### config.mk
export PLATFORM = asap7
export DESIGN_NAME = tetromino_bag_flat
export DESIGN_NICKNAME = d
export VERILOG_FILES = /design/src/rtl/tetromino_bag_if.sv /design/src/rtl/tetromino_bag.sv /design/src/flat_wrapper.sv
export SDC_FILE = /design/constraint.sdc
export NUM_CORES = 1
export LEC_CHECK = 0
export BUFFER_PORTS_ARGS = -buffer_cell BUFx2_ASAP7_75t_R
export CORE_MARGIN = 2
export CORE_UTILIZATION = 38
export CORNER = TC
export CTS_CLUSTER_SIZE = 14
export DETAILED_ROUTE_END_ITERATION = 7
export SLEW_MARGIN = 20
export SYNTH_ARGS = -nofsm -noshare
export SYNTH_HDL_FRONTEND = slang
export SYNTH_SLANG_ARGS = --single-unit
### constraint.sdc
# times in ps, capacitances in fF
create_clock -name clk -period 490 [get_ports clk]
set_input_delay 49 -clock clk [delete_from_list [all_inputs] [get_ports clk]]
set_output_delay 49 -clock clk [all_outputs]
set_load 1 [all_outputs]
### src/rtl/tetromino_bag_if.sv
// tetromino_bag_if: piece handshake plus random-word feed between the bag and its consumer.
interface tetromino_bag_if #(parameter int RAND_W = 15);
  logic [RAND_W-1:0] rand_in;
  logic              piece_ready;
  logic              piece_valid;
  logic [2:0]        piece_id;
  logic [2:0]        bag_remaining;
  modport master (input rand_in, piece_ready, output piece_valid, piece_id, bag_remaining);
  modport slave (output rand_in, piece_ready, input piece_valid, piece_id, bag_remaining);
endinterface

### src/rtl/tetromino_bag.sv
// tetromino_bag: 7-bag tetromino randomizer with bounded retries and lowest-free fallback.
module tetromino_bag #(
  parameter int RAND_W    = 15,
  parameter int RETRY_MAX = 15
) (
  input logic              clk,
  input logic              nreset,
  tetromino_bag_if.master  bus
);
  localparam int RW = $clog2(RETRY_MAX + 1);
  typedef enum logic {FILL, HOLD} state_t;
  state_t        state_q;
  logic [6:0]    mask_q, mask_d, grown;
  logic [2:0]    piece_q, cand, low, pick;
  logic [RW-1:0] retry_q;
  logic [7:0]    used;
  logic          accept, load, unused_hi;
  assign unused_hi = ^bus.rand_in[RAND_W-1:3];
  assign cand   = bus.rand_in[2:0];
  assign used   = {1'b1, mask_q};
  assign accept = !used[cand];
  assign load   = accept || retry_q == RW'(RETRY_MAX);
  // FILL never sees a full mask, so some bit is always free here
  always_comb begin
    low = 3'd0;
    for (int i = 6; i >= 0; i--)
      if (!mask_q[i]) low = 3'(i);
  end
  assign pick   = accept ? cand : low;
  assign grown  = mask_q | (7'd1 << pick);
  assign mask_d = &grown ? 7'h00 : grown;
  always_ff @(posedge clk or negedge nreset)
    if (!nreset) begin
      state_q <= FILL;
      mask_q  <= '0;
      piece_q <= '0;
      retry_q <= '0;
    end else if (state_q == FILL) begin
      if (load) begin
        piece_q <= pick;
        mask_q  <= mask_d;
        state_q <= HOLD;
      end else
        retry_q <= retry_q + RW'(1);
    end else if (bus.piece_ready) begin
      state_q <= FILL;
      retry_q <= '0;
    end
  assign bus.piece_valid   = state_q == HOLD;
  assign bus.piece_id      = piece_q;
  assign bus.bag_remaining = 3'(7 - $countones(mask_q));
endmodule

### src/flat_wrapper.sv
// flat-port wrapper written by rule: the top's interface ports become plain ports
module tetromino_bag_flat 
#(
  parameter int RAND_W    = 15,
  parameter int RETRY_MAX = 15
)
  (clk, nreset, bus_rand_in, bus_piece_ready, bus_piece_valid, bus_piece_id, bus_bag_remaining);
  tetromino_bag_if #(.RAND_W(RAND_W)) bus_i ();
  input logic clk;
  input logic nreset;
  input wire logic [$bits(bus_i.rand_in)-1:0] bus_rand_in;
  input wire logic [$bits(bus_i.piece_ready)-1:0] bus_piece_ready;
  output wire logic [$bits(bus_i.piece_valid)-1:0] bus_piece_valid;
  output wire logic [$bits(bus_i.piece_id)-1:0] bus_piece_id;
  output wire logic [$bits(bus_i.bag_remaining)-1:0] bus_bag_remaining;
  assign bus_i.rand_in = bus_rand_in;
  assign bus_i.piece_ready = bus_piece_ready;
  assign bus_piece_valid = bus_i.piece_valid;
  assign bus_piece_id = bus_i.piece_id;
  assign bus_bag_remaining = bus_i.bag_remaining;
  tetromino_bag #(.RAND_W(RAND_W), .RETRY_MAX(RETRY_MAX)) u_core (.clk(clk), .nreset(nreset), .bus(bus_i));
endmodule
# After elaboration in Yosys (flattened, before gate mapping)
# Cells that the tools add are included.
[word_totals]
output_inout_bits = 7
inputBits = 18
elab_cells = 41
reg_bits = 15
[op_classes]
n_eq_ne = 3
n_lt_le_gt_ge = 1
shift = 1
n_mux = 17
n_reduce_logical = 5
bitwise = 2
n_addsub = 8
[ops]
columns = ["operator", "count"]
rows = [
  ["two-way mux 3 bit", 8],
  ["two-way mux 4 bit", 3],
  ["two-way mux 7 bit", 1],
  ["bitwise OR 7 bit", 1],
  ["AND reduction 7 bit", 1],
  ["<< shifter 1 x 3 -> 7 bit (first input constant)", 1],
  ["adder 1 x 1 -> 2 bit", 3],
  ["adder 3 bit", 2],
  ["adder 4 x 1 -> 4 bit (second input constant)", 1],
  ["equality test 4 bit (second input constant)", 1],
  ["< comparator 3 x 4 -> 1 bit (second input constant)", 1],
  ["two-way mux 1 bit", 4],
  ["AND reduction 2 bit", 2],
  ["adder 3 x 1 -> 3 bit", 1],
  ["binary-select mux 1 bit (select 3 bit)", 1],
  ["subtractor 1 x 3 -> 3 bit (first input constant)", 1],
  ["inequality test 2 x 1 -> 1 bit (second input constant)", 1],
  ["inequality test 2 bit (second input constant)", 1],
  ["zero test 1 bit", 1],
  ["logical OR 1 bit", 1],
  ["NOT 1 bit", 1],
]

# Longest topological paths before layout
# Gate-level depths: netlist of run 1.
[depth]
ltp_word = 12
ltp_mapped = 9

# Worst setup path before layout of run 1
# OpenSTA, ideal clock, no wires.
[synth_timing]
path_kind = "register -> output"
start = "register u_core.mask_q[6]"
end = "output bus_bag_remaining[1]"
path_slack_ps = 131.9
stages_incl_launch_ff = 7
arrival_time_ps = 309.1
required_ps = 441.0
path_cell_list = "DFFASRHQNx1 > FAx1 > INVx1 > FAx1 > OAI21x1 > FAx1 > INVx1"
[synth_via]
elab_chain_len = 3
[synth_rtl]
columns = ["element", "line", "source"]
rows = [
  ["start: declaration", "tetromino_bag.sv:13", "logic [6:0] mask_q, mask_d, grown;"],
  ["start signal: assignment", "tetromino_bag.sv:41", "mask_q <= mask_d;"],
  ["adder 3 x 1 -> 3 bit (not written as such)", "tetromino_bag.sv:51", "assign bus.bag_remaining = 3'(7 - $countones(mask_q));"],
  ["adder 3 bit (not written as such)", "tetromino_bag.sv:51", ""],
  ["subtractor 1 x 3 -> 3 bit", "tetromino_bag.sv:51", ""],
  ["end: declaration", "flat_wrapper.sv:15", "output wire logic [$bits(bus_i.bag_remaining)-1:0] bus_bag_remaining;"],
]
# No other way between the ends.

# Worst setup path after layout of run 1
[layout_timing]
start = "register u_core.mask_q[3]"
end = "output bus_bag_remaining[1]"
[layout_via]
elab_chain_len = 4
[layout_rtl]
columns = ["element", "line"]
rows = [
  ["adder 1 x 1 -> 2 bit (not written as such)", "tetromino_bag.sv:51"],
  ["adder 3 bit (not written as such) (2 in a row)", "tetromino_bag.sv:51"],
  ["subtractor 1 x 3 -> 3 bit", "tetromino_bag.sv:51"],
]
# No other way between the ends.

==> metrics, run 1 <==
Post-DRT Antenna Nets 0; Fmax achieved 2.16 GHz; CP max stage cell DFFASRHQNx1; leading area contributor after synthesis DFFASRHQNx1; Avg Inst Size Synth 0.131 um2; Max-Cap Viols 0; CTS Buf Count 3; CTS tree done; area share of fa/ha/maj cells after synthesis 3.09%; power per standard cell area 18200 nW/um2; Non-Filler Instances 225; DRT Wirelength 359 um; largest family of logic cells by synthesized area compound AO/OA/AOI/OAI gates; FF+latch area 5.69 um2; top cells by area, synth DFFASRHQNx1, BUFx6f, AO21x1; CP Class reg -> out; CP arrival 414 ps; Mapped Cells 151; Yosys reg bits 15; post-synthesis compound-gate area fraction 30.5%; Placer Congestion 0.521; clock sinks 15; min Tclk post-route 463 ps; vias in the first global route 1327; Final Max Slew Viols 0; core region area 50.0 um2; Final Net Count 195; RSZ-0062 raised after global routing no; largest net degree at the start of global routing 16; hold-fix buffers at CTS 0; xor/xnor cell area share of the yosys netlist 2.50%; Vias/cell 5.97; initial drt markers 21; H-tree depth 1; Resize count post-CTS 0; leak pwr 0.0140 uW; initial core utilization 39.6%; Async SR Flop Fraction 100%; CP Buf/Inv Count 3; Placed Cells 221; # IOs 25; Synth Cell Area 19.8 um2; worst-case clock buffer depth 2; post-route clock skew 3.88 ps; DPL Wire Length 285 um; sequential share of the synthesized area 28.7%; row count 26; antenna cells 0; DRC viols 0; multi-input logic area 11.9 um2; VDD IR-drop max 0.00411 V; Most common cell on crit path FAx1; Die X 11.2 um; top_reg_cell synth DFFASRHQNx1; status finished, final reports clean; CP Cell Sequence FAx1, INVx1, FAx1, OAI21x1, FAx1, INVx1, BUFx2; total track usage 3.69%; DIE HEIGHT 11.2 um; share of cells above drive strength 1 32.9%; latest clock arrival within the worst-skew pair 44 ps; Root Buffer BUFx2; WP data required 441 ps; fin crit share 94.6%; Syn. warnings 1; Crit path max-delay family adder cells; library cells used by synthesis 34; via count 1344; I/O Buffers 12; clock slew at reported path FFs 29 ps; DR pass1 iterations 2; Hold WC Path Type in -> async; Post-CTS Repair Setup Buffers 0; DR WL/cell 1.60 um; post-synth top area share 28.7%; worst hold slack 5.24 ps; Rel. slew slack 67.3%; Worst-Margin Slew 105 ps; Worst path max stage delay 97 ps; first-pass GRT wire length 615 um; Area Growth Syn to Fin 11.1%; CP max FO 8; FILL cells 264; setup_tns 0 ps; CP Capture Type primary output; post-synthesis simple-gate area fraction 24.1%; total grt overflow 0; Synth top cells by count DFFASRHQNx1, INVx1, AO21x1, NAND2x1, OA21x2; Fin. Hold Viols 0; final setup vio count 0; Die Area 126 um2; type of origin of the critical path flop
[per-stage QoR]
step                      util [%]  power [uW]  cell area (um2)  worst slack, ps
after floorplan                  -         333             20.4              132
after global placement        43.2         374             21.6             80.8
after detailed placement      43.2         378             21.6             75.8
after CTS                     44.0         404             22.0             23.5
after global routing          44.0         422             22.0             1.22
final                         44.0         400             22.0             26.5
[cells by family (layout without fill, tap and decap cells)]
| group | after synthesis | count (layout) |
|---|---|---|
| buf+inv | 27 | 35 |
| compound gates | 51 | 51 |
| simple gates | 51 | 51 |
| fa+ha+maj | 3 | 3 |
| other cells | 1 | 15 |
| xor+xnor | 3 | 3 |
| flops | 15 | 15 |
[power breakdown]
group / internal [uW] / switching [uW]
Clock: 14.8 / 11.9
Sequential: 59.6 / 30.5
Combinational: 142 / 141
Total: 216 / 184
[final cells by class]
type / count / area share (%)
inverters: 18 / 3.91
well taps: 52 / 6.89
clock buffers: 4 / 1.92
tie cells: 15 / 2.98
flip-flops and latches: 15 / 25.8
multi-input cells: 108 / 54.1
repair buffers: 13 / 4.37
[path summary, 6_finish.rpt]
kind	from	end	slack (ps)	cells after the start
max	u_core.mask_q[3]$_DFFE_PN0P_	bus_bag_remaining[1]	27	7
min	nreset	u_core.mask_q[1]$_DFFE_PN0P_	5	1
max reg2reg	u_core.mask_q[1]$_DFFE_PN0P_	u_core.mask_q[3]$_DFFE_PN0P_	124	7
min reg2reg	u_core.bus.piece_id[2]$_DFFE_PN0P_	u_core.bus.piece_id[2]$_DFFE_PN0P_	57	1
max in group asynchronous	nreset	u_core.mask_q[3]$_DFFE_PN0P_	463	1
min in group clk	bus_piece_ready	u_core.retry_q[2]$_DFFE_PN0P_	16	2
[cells in the final DEF, fill, tap and decap left out]
cell / count
OR4x1: 6
FAx1: 3
AO21x2: 3
INVx2: 2
AOI221x1: 1
AND2x4: 1
NOR2x1: 5
BUFx3: 1
AND4x1: 1
OR2x4: 2
BUFx2: 15
AO22x1: 2
AO221x1: 2
AND4x2: 1
AO21x1: 13
AO211x2: 1
OAI21x1: 7
AO221x2: 1
BUFx10: 1
OA21x2: 10
AND3x1: 5
XNOR2x2: 2
TIEHIx1: 15
AOI22x1: 2
AO22x2: 1
NOR2x2: 1
XOR2x1: 1
INVx1: 15
AO31x2: 2
DFFASRHQNx1: 15
NAND2x1: 13
AOI21x1: 6
OR3x1: 4
OR2x2: 4
AND2x2: 8
INVx4: 1
[metal layers]
metal / part of all wire [%] / GRT usage [%] / wire length (um) / vias to the layer above
M1: - / - / - / 537
M2: 38 / 7.97 / 138 / 745
M3: 51 / 7.53 / 182 / 55
M4: 8.1 / 1.38 / 29 / 7
M5: 2.5 / 0.956 / 9 / 0
M6: 0 / 0 / 0 / 0
M7: 0 / 0 / 0 / -
[flip-flops by register name, summed over array words and instances, names as in the netlist]
name / cells
u_core.bus.piece_valid: 1
u_core.retry_q: 4
u_core.mask_q: 7
u_core.bus.piece_id: 3
Note: power is estimated with default switching activity, not from simulation.
==> run 2, diff against run 1 <==
- CORE_UTILIZATION: 38 -> 54
- HOLD_SLACK_MARGIN: not set -> 6.0
- PLACE_DENSITY: not set -> 0.78
- clock period: 490 -> 450 ps (I/O delays scaled with it)
==> run 2 against run 1 <==
Against the previous run: design area is 0.20% higher; non-clock buffer count rose by 4; core utilization increased by 21 points; critical endpoint unchanged; setup slack better by 9.5 ps; clock power grew 8.6%; clock skew is 0.32 ps lower.
==> metrics, run 2 (same netlist as run 1, synthesis figures left out) <==
status finished, final reports clean; clock sinks 15 (unchanged); largest net degree at the start of global routing 16 (unchanged); DPL Wire Length 287 um (+0.46%); DR WL/cell 1.60 um (+0.45%); latest clock arrival within the worst-skew pair 44 ps (about the same); Total Power 451 uW (+13%); Vias/cell 6.43 (+7.7%); I/O Buffers 12 (unchanged); Fmax achieved 2.42 GHz; VDD IR-drop max 0.00412 V (+0.30%); first-pass GRT wire length 581 um (-5.5%); Worst R2R Start u_core.mask_q[1]$_DFFE_PN0P_; DIE HEIGHT 10.1 um (-10%); Design Area, Final 22.1 um2 (+0.20%); max reg flops 7 (unchanged); Fin. Hold Viols 0 (unchanged); Placed Area 21.5 um2 (-0.54%); Die X 10.1 um (-10%); CP arrival 369 ps (-45 ps); core region area 34.0 um2 (-32%); most flop-heavy register u_core.mask_q; min Tclk post-route 414 ps; Max-Cap Viols 0 (unchanged); worst-case clock buffer depth 2 (unchanged); Area Growth Syn to Fin 11.3%; total grt overflow 0 (unchanged); WP data required 405 ps (-36 ps); RSZ-0062 raised after global routing no; clock slew at reported path FFs 28 ps (about the same); share of cells above drive strength 1 34.5% (+1.5 points); Final Max Slew Viols 0 (unchanged); DRT Wirelength 351 um (-2.2%); final setup vio count 0 (unchanged); post-route clock skew 3.56 ps (-0.324 ps); most frequent cells in the layout BUFx2, INVx1, DFFASRHQNx1, TIEHIx1; via count 1409 (+4.8%); Final Net Count 199 (+2.1%); FF-to-FF setup slack 89 ps (-36 ps); WHS Path Cells 2; initial drt markers 28 (+33%); setup_tns 0 ps (unchanged); CTS Buf Count 3 (unchanged); power per standard cell area 20400 nW/um2 (+12%); CP Capture Type primary output; Die Area 101 um2 (-20%); Post-DRT Antenna Nets 0 (unchanged); HP Start bus_piece_ready; R2R depth 7 (unchanged); Hold WC Path Type in -> reg; Root Buffer BUFx2; Placer Congestion 0.533 (+2.3%); Worst Hold Path EP u_core.retry_q[3]$_DFFE_PN0P_; # IOs 25 (unchanged); initial core utilization 58.3% (+19 points); DR pass1 iterations 2 (unchanged); H-tree depth 1 (unchanged); DRC viols 0 (unchanged); total track usage 4.37% (+0.68 points); M3 WL 183 um (+0.55%); antenna cells 0 (unchanged); Non-Filler Instances 219 (-2.7%); WL M2 126 um (-8.7%); leak pwr 0.0144 uW (+2.8%); most common cell after layout, fill and taps aside BUFx2; Placed Cells 213 (-3.6%); fin crit share 92.0%; CP max FO 9 (+1); Rel. slew slack 67.2% (-0.077 points); CP Class reg -> out; reg2reg end u_core.mask_q[1]$_DFFE_PN0P_; top layer in use M5; vias in the first global route 1315 (-0.90%); Worst-Margin Slew 105 ps (+0.246 ps); row count 21 (-19%); CTS tree done; Routed M4 length 32 um (+10%); type of origin of the critical path flop
## run 2: changes by cell type in the layout (fill, tap and decap cells not counted)
cell	before	now
BUFx3	1	4
BUFx2	15	16
## run 2: worst max-delay path by stage
stage	slack, ps	from	to
finish	36	u_core.mask_q[1]$_DFFE_PN0P_	bus_bag_remaining[1]
global route	16	u_core.mask_q[1]$_DFFE_PN0P_	bus_bag_remaining[1]
CTS	15	u_core.mask_q[3]$_DFFE_PN0P_	bus_bag_remaining[1]
detailed placement	69	u_core.mask_q[3]$_DFFE_PN0P_	bus_bag_remaining[1]
global placement	81	u_core.mask_q[1]$_DFFE_PN0P_	bus_bag_remaining[1]
floorplan	96	u_core.mask_q[6]$_DFFE_PN0P_	bus_bag_remaining[1]
## run 2: layer usage
| layer | GRT usage, % | up-vias |
|---|---|---|
| M3 | 9.50 | 70 |
| M4 | 1.93 | 10 |
| M7 | 0 | - |
| M1 | - | 545 |
| M6 | 0 | 0 |
| M2 | 8.78 | 784 |
| M5 | 0.952 | 0 |
## run 2: repair_timing
action,in CTS,in global routing
gates resized for setup,0,0
setup buffers,0,1
endpoints found under the setup margin,0,1
endpoints found under the hold margin,15,0
hold buffers,1,0
## run 2: cell type report
| class | count | area, um2 |
|---|---|---|
| fillers | 196 | 11.9 |
| inverters | 18 | 0.860 |
| tie cells | 15 | 0.656 |
| flip-flops and latches | 15 | 5.69 |
| well taps | 42 | 1.22 |
| clock buffers | 4 | 0.423 |
| repair buffers | 17 | 1.30 |
| multi-input cells | 108 | 11.9 |
## run 2: report_power, final
part	switching [uW]	internal (uW)	total, uW	leakage, uW
combinational	161	167	328	0.0113
clock	12.8	16.1	29.0	0.000512
sequential	28.5	64.9	93.5	0.00264
## run 2: per-stage QoR
| step | setup slack (ps) | util [%] | hold WS, ps |
|---|---|---|---|
| 2_1_floorplan | 95.9 | - | 23.8 |
| 3_3_place_gp | 80.6 | 63.2 | 53.0 |
| 3_5_place_dp | 69.0 | 63.2 | 53.8 |
| 4_1_cts | 14.7 | 64.7 | 11.8 |
| 5_1_grt | 15.6 | 64.9 | 9.33 |
| 6_report | 36.0 | 64.9 | 12.1 |
## run 2: critical path: stages (launching register included)
cell	delay, ps
DFFASRHQNx1	104
NOR2x1	35
INVx1	24
FAx1	40
BUFx3	25
OAI21x1	16
FAx1	48
INVx1	12
BUFx2	19
==> run 3, diff against run 2 <==
==> constraint.sdc (replaced) <==
# times in ps, capacitances in fF
create_clock -name clk -period 450 [get_ports clk]
set_input_delay 90 -clock clk [delete_from_list [all_inputs] [get_ports clk]]
set_output_delay 90 -clock clk [all_outputs]
set_load 1 [all_outputs]
==> run 3 against run 2 <==
Against the previous run: critical endpoint unchanged; sequential share of layout area shrank 0.53 points; global-route usage about the same; flip-flop and latch count stayed put; die area unchanged; maximum frequency down 7.3%; via count rose by 0.57%; clock skew up 0.20 ps; first-iteration DRC count shrank 50%; count of clock-buffer cells in the layout unchanged.
==> metrics, run 3 (same netlist as run 1, synthesis figures left out) <==
status finished, final reports clean; antenna cells 0 (unchanged); Die Area 101 um2 (unchanged); WL M2 121 um (-4.0%); Routed M4 length 31 um (-3.1%); reg2reg end u_core.mask_q[4]$_DFFE_PN0P_; DR pass1 iterations 2 (unchanged); CP Capture Type primary output; CP Cell Sequence FAx1, INVx1, FAx1, BUFx3, OAI21x1, FAx1, INVx1, BUFx3; Worst R2R Start u_core.mask_q[3]$_DFFE_PN0P_; share of cells above drive strength 1 36.3% (+1.8 points); RSZ-0062 raised after global routing yes; Hold WC Path Type in -> async; most flop-heavy register u_core.mask_q; R2R depth 9 (+2); Die X 10.1 um (unchanged); worst-case clock buffer depth 2 (unchanged); Fmax achieved 2.24 GHz (-7.3%); FF-to-FF setup slack 84 ps (-4 ps); largest net degree at the start of global routing 16 (unchanged); first-pass GRT wire length 591 um (+1.7%); vias in the first global route 1305 (-0.76%); type of origin of the critical path flop; Most common cell on crit path FAx1; worst hold slack 46.4 ps (+34.3 ps); initial drt markers 14 (-50%); # IOs 25 (unchanged); CP arrival 357 ps (-12 ps); FILL cells 173 (-12%); Final Max Slew Viols 0 (unchanged); DR WL/cell 1.60 um (-0.28%); fin crit share 99.2% (+7.2 points); max reg flops 7 (unchanged); Worst-Margin Slew 82.8 ps (-22.2 ps); Post-DRT Antenna Nets 0 (unchanged); total grt overflow 0 (unchanged); Max-Cap Viols 0 (unchanged); crit path to bus_bag_remaining[1]; DRT Wirelength 358 um (+2.0%); DIE HEIGHT 10.1 um (unchanged); clock slew at reported path FFs 27 ps (about the same); Fin. Hold Viols 0 (unchanged); Root Buffer BUFx2; Area Growth Syn to Fin 13.7%; H-tree depth 1 (unchanged); Placer Congestion 0.521 (-2.3%); I/O Buffers 12 (unchanged); setup_tns 0 ps (unchanged); Rel. slew slack 74.1% (+6.9 points); CTS tree done; DRC viols 0 (unchanged); initial core utilization 58.3% (unchanged); Vias/cell 6.33 (-1.7%); WP data required 360 ps (-45 ps); Worst path max stage delay 74 ps (-30 ps); CP startpoint u_core.mask_q[3]$_DFFE_PN0P_; CTS Buf Count 3 (unchanged); Final Net Count 204 (+2.5%); clock sinks 15 (unchanged); final setup vio count 0 (unchanged); latest clock arrival within the worst-skew pair 43 ps (about the same); most frequent cells in the layout INVx1, DFFASRHQNx1, TIEHIx1; total track usage 4.38% (about the same); via count 1417 (+0.57%); CP max FO 2 (-7); row count 21 (unchanged); post-route clock skew 3.76 ps (+0.201 ps); CP max stage cell DFFASRHQNx1; M3 WL 197 um (+7.7%); core region area 34.0 um2 (unchanged); DPL Wire Length 289 um (+0.77%); CP Class reg -> out; min Tclk post-route 447 ps (+32.6 ps)
==> run 3: how the worst min path moves through the flow <==
stage | cells past startpoint | slack (ps) | from | endpoint
after floorplan | 1 | 56 | u_core.bus.piece_id[2]$_DFFE_PN0P_ | u_core.bus.piece_id[2]$_DFFE_PN0P_
after global placement | 1 | 58 | u_core.bus.piece_id[2]$_DFFE_PN0P_ | u_core.bus.piece_id[2]$_DFFE_PN0P_
after detailed placement | 1 | 58 | u_core.bus.piece_id[2]$_DFFE_PN0P_ | u_core.bus.piece_id[2]$_DFFE_PN0P_
after CTS | 1 | 46 | nreset | u_core.mask_q[0]$_DFFE_PN0P_
after global routing | 1 | 46 | nreset | u_core.mask_q[4]$_DFFE_PN0P_
final | 1 | 46 | nreset | u_core.mask_q[2]$_DFFE_PN0P_
==> run 3: layout make-up <==
cell class / count / area (um2) / area share (%)
Tie cell: 15 / 0.656 / 2.91
Sequential cell: 15 / 5.69 / 25.2
Timing Repair Buffer: 22 / 1.76 / 7.83
Inverter: 18 / 0.860 / 3.82
Multi-Input combinational cell: 108 / 11.9 / 52.9
Clock buffer: 4 / 0.423 / 1.88
Tap cell: 42 / 1.22 / 5.44
==> run 3: worst max-delay path: cells and delay by family (launching register included) <==
family          cells  cell delay (ps)
fa+ha+maj           3              145
flops               1               74
buf+inv             4               76
compound gates      1               17
==> run 3: metrics by stage <==
step	cell area, um2	setup WS, ps	cells	util, %
after CTS	22.4	0.633	223	66.0
after floorplan	20.4	50.9	165	-
after global routing	22.5	-13.9	224	66.3
after global placement	21.8	38.2	217	64.2
final	22.5	3.39	224	66.3
after detailed placement	21.8	24.5	217	64.2
==> run 3: repair_timing <==
action / CTS / global route
setup buffers: 2 / 1
gates cloned: 0 / 0
endpoints found under the setup margin: 2 / 1
hold buffers: 0 / 0
pin swaps: 2 / 3
gates resized for setup: 0 / 1
==> run 3: routing by layer <==
layer | vias to the layer above | share of wire [%] | global-route usage [%]
M1 | 555 | - | -
M2 | 777 | 34 | 8.78
M3 | 77 | 55 | 10.0
M4 | 8 | 8.7 | 1.69
M5 | 0 | 2.0 | 0.496
M6 | 0 | 0 | 0
M7 | - | 0 | 0
Power of run 3 is left out: the tool's default activity adds up to more than one toggle a clock period on the data nets, which glitch-free logic cannot reach.
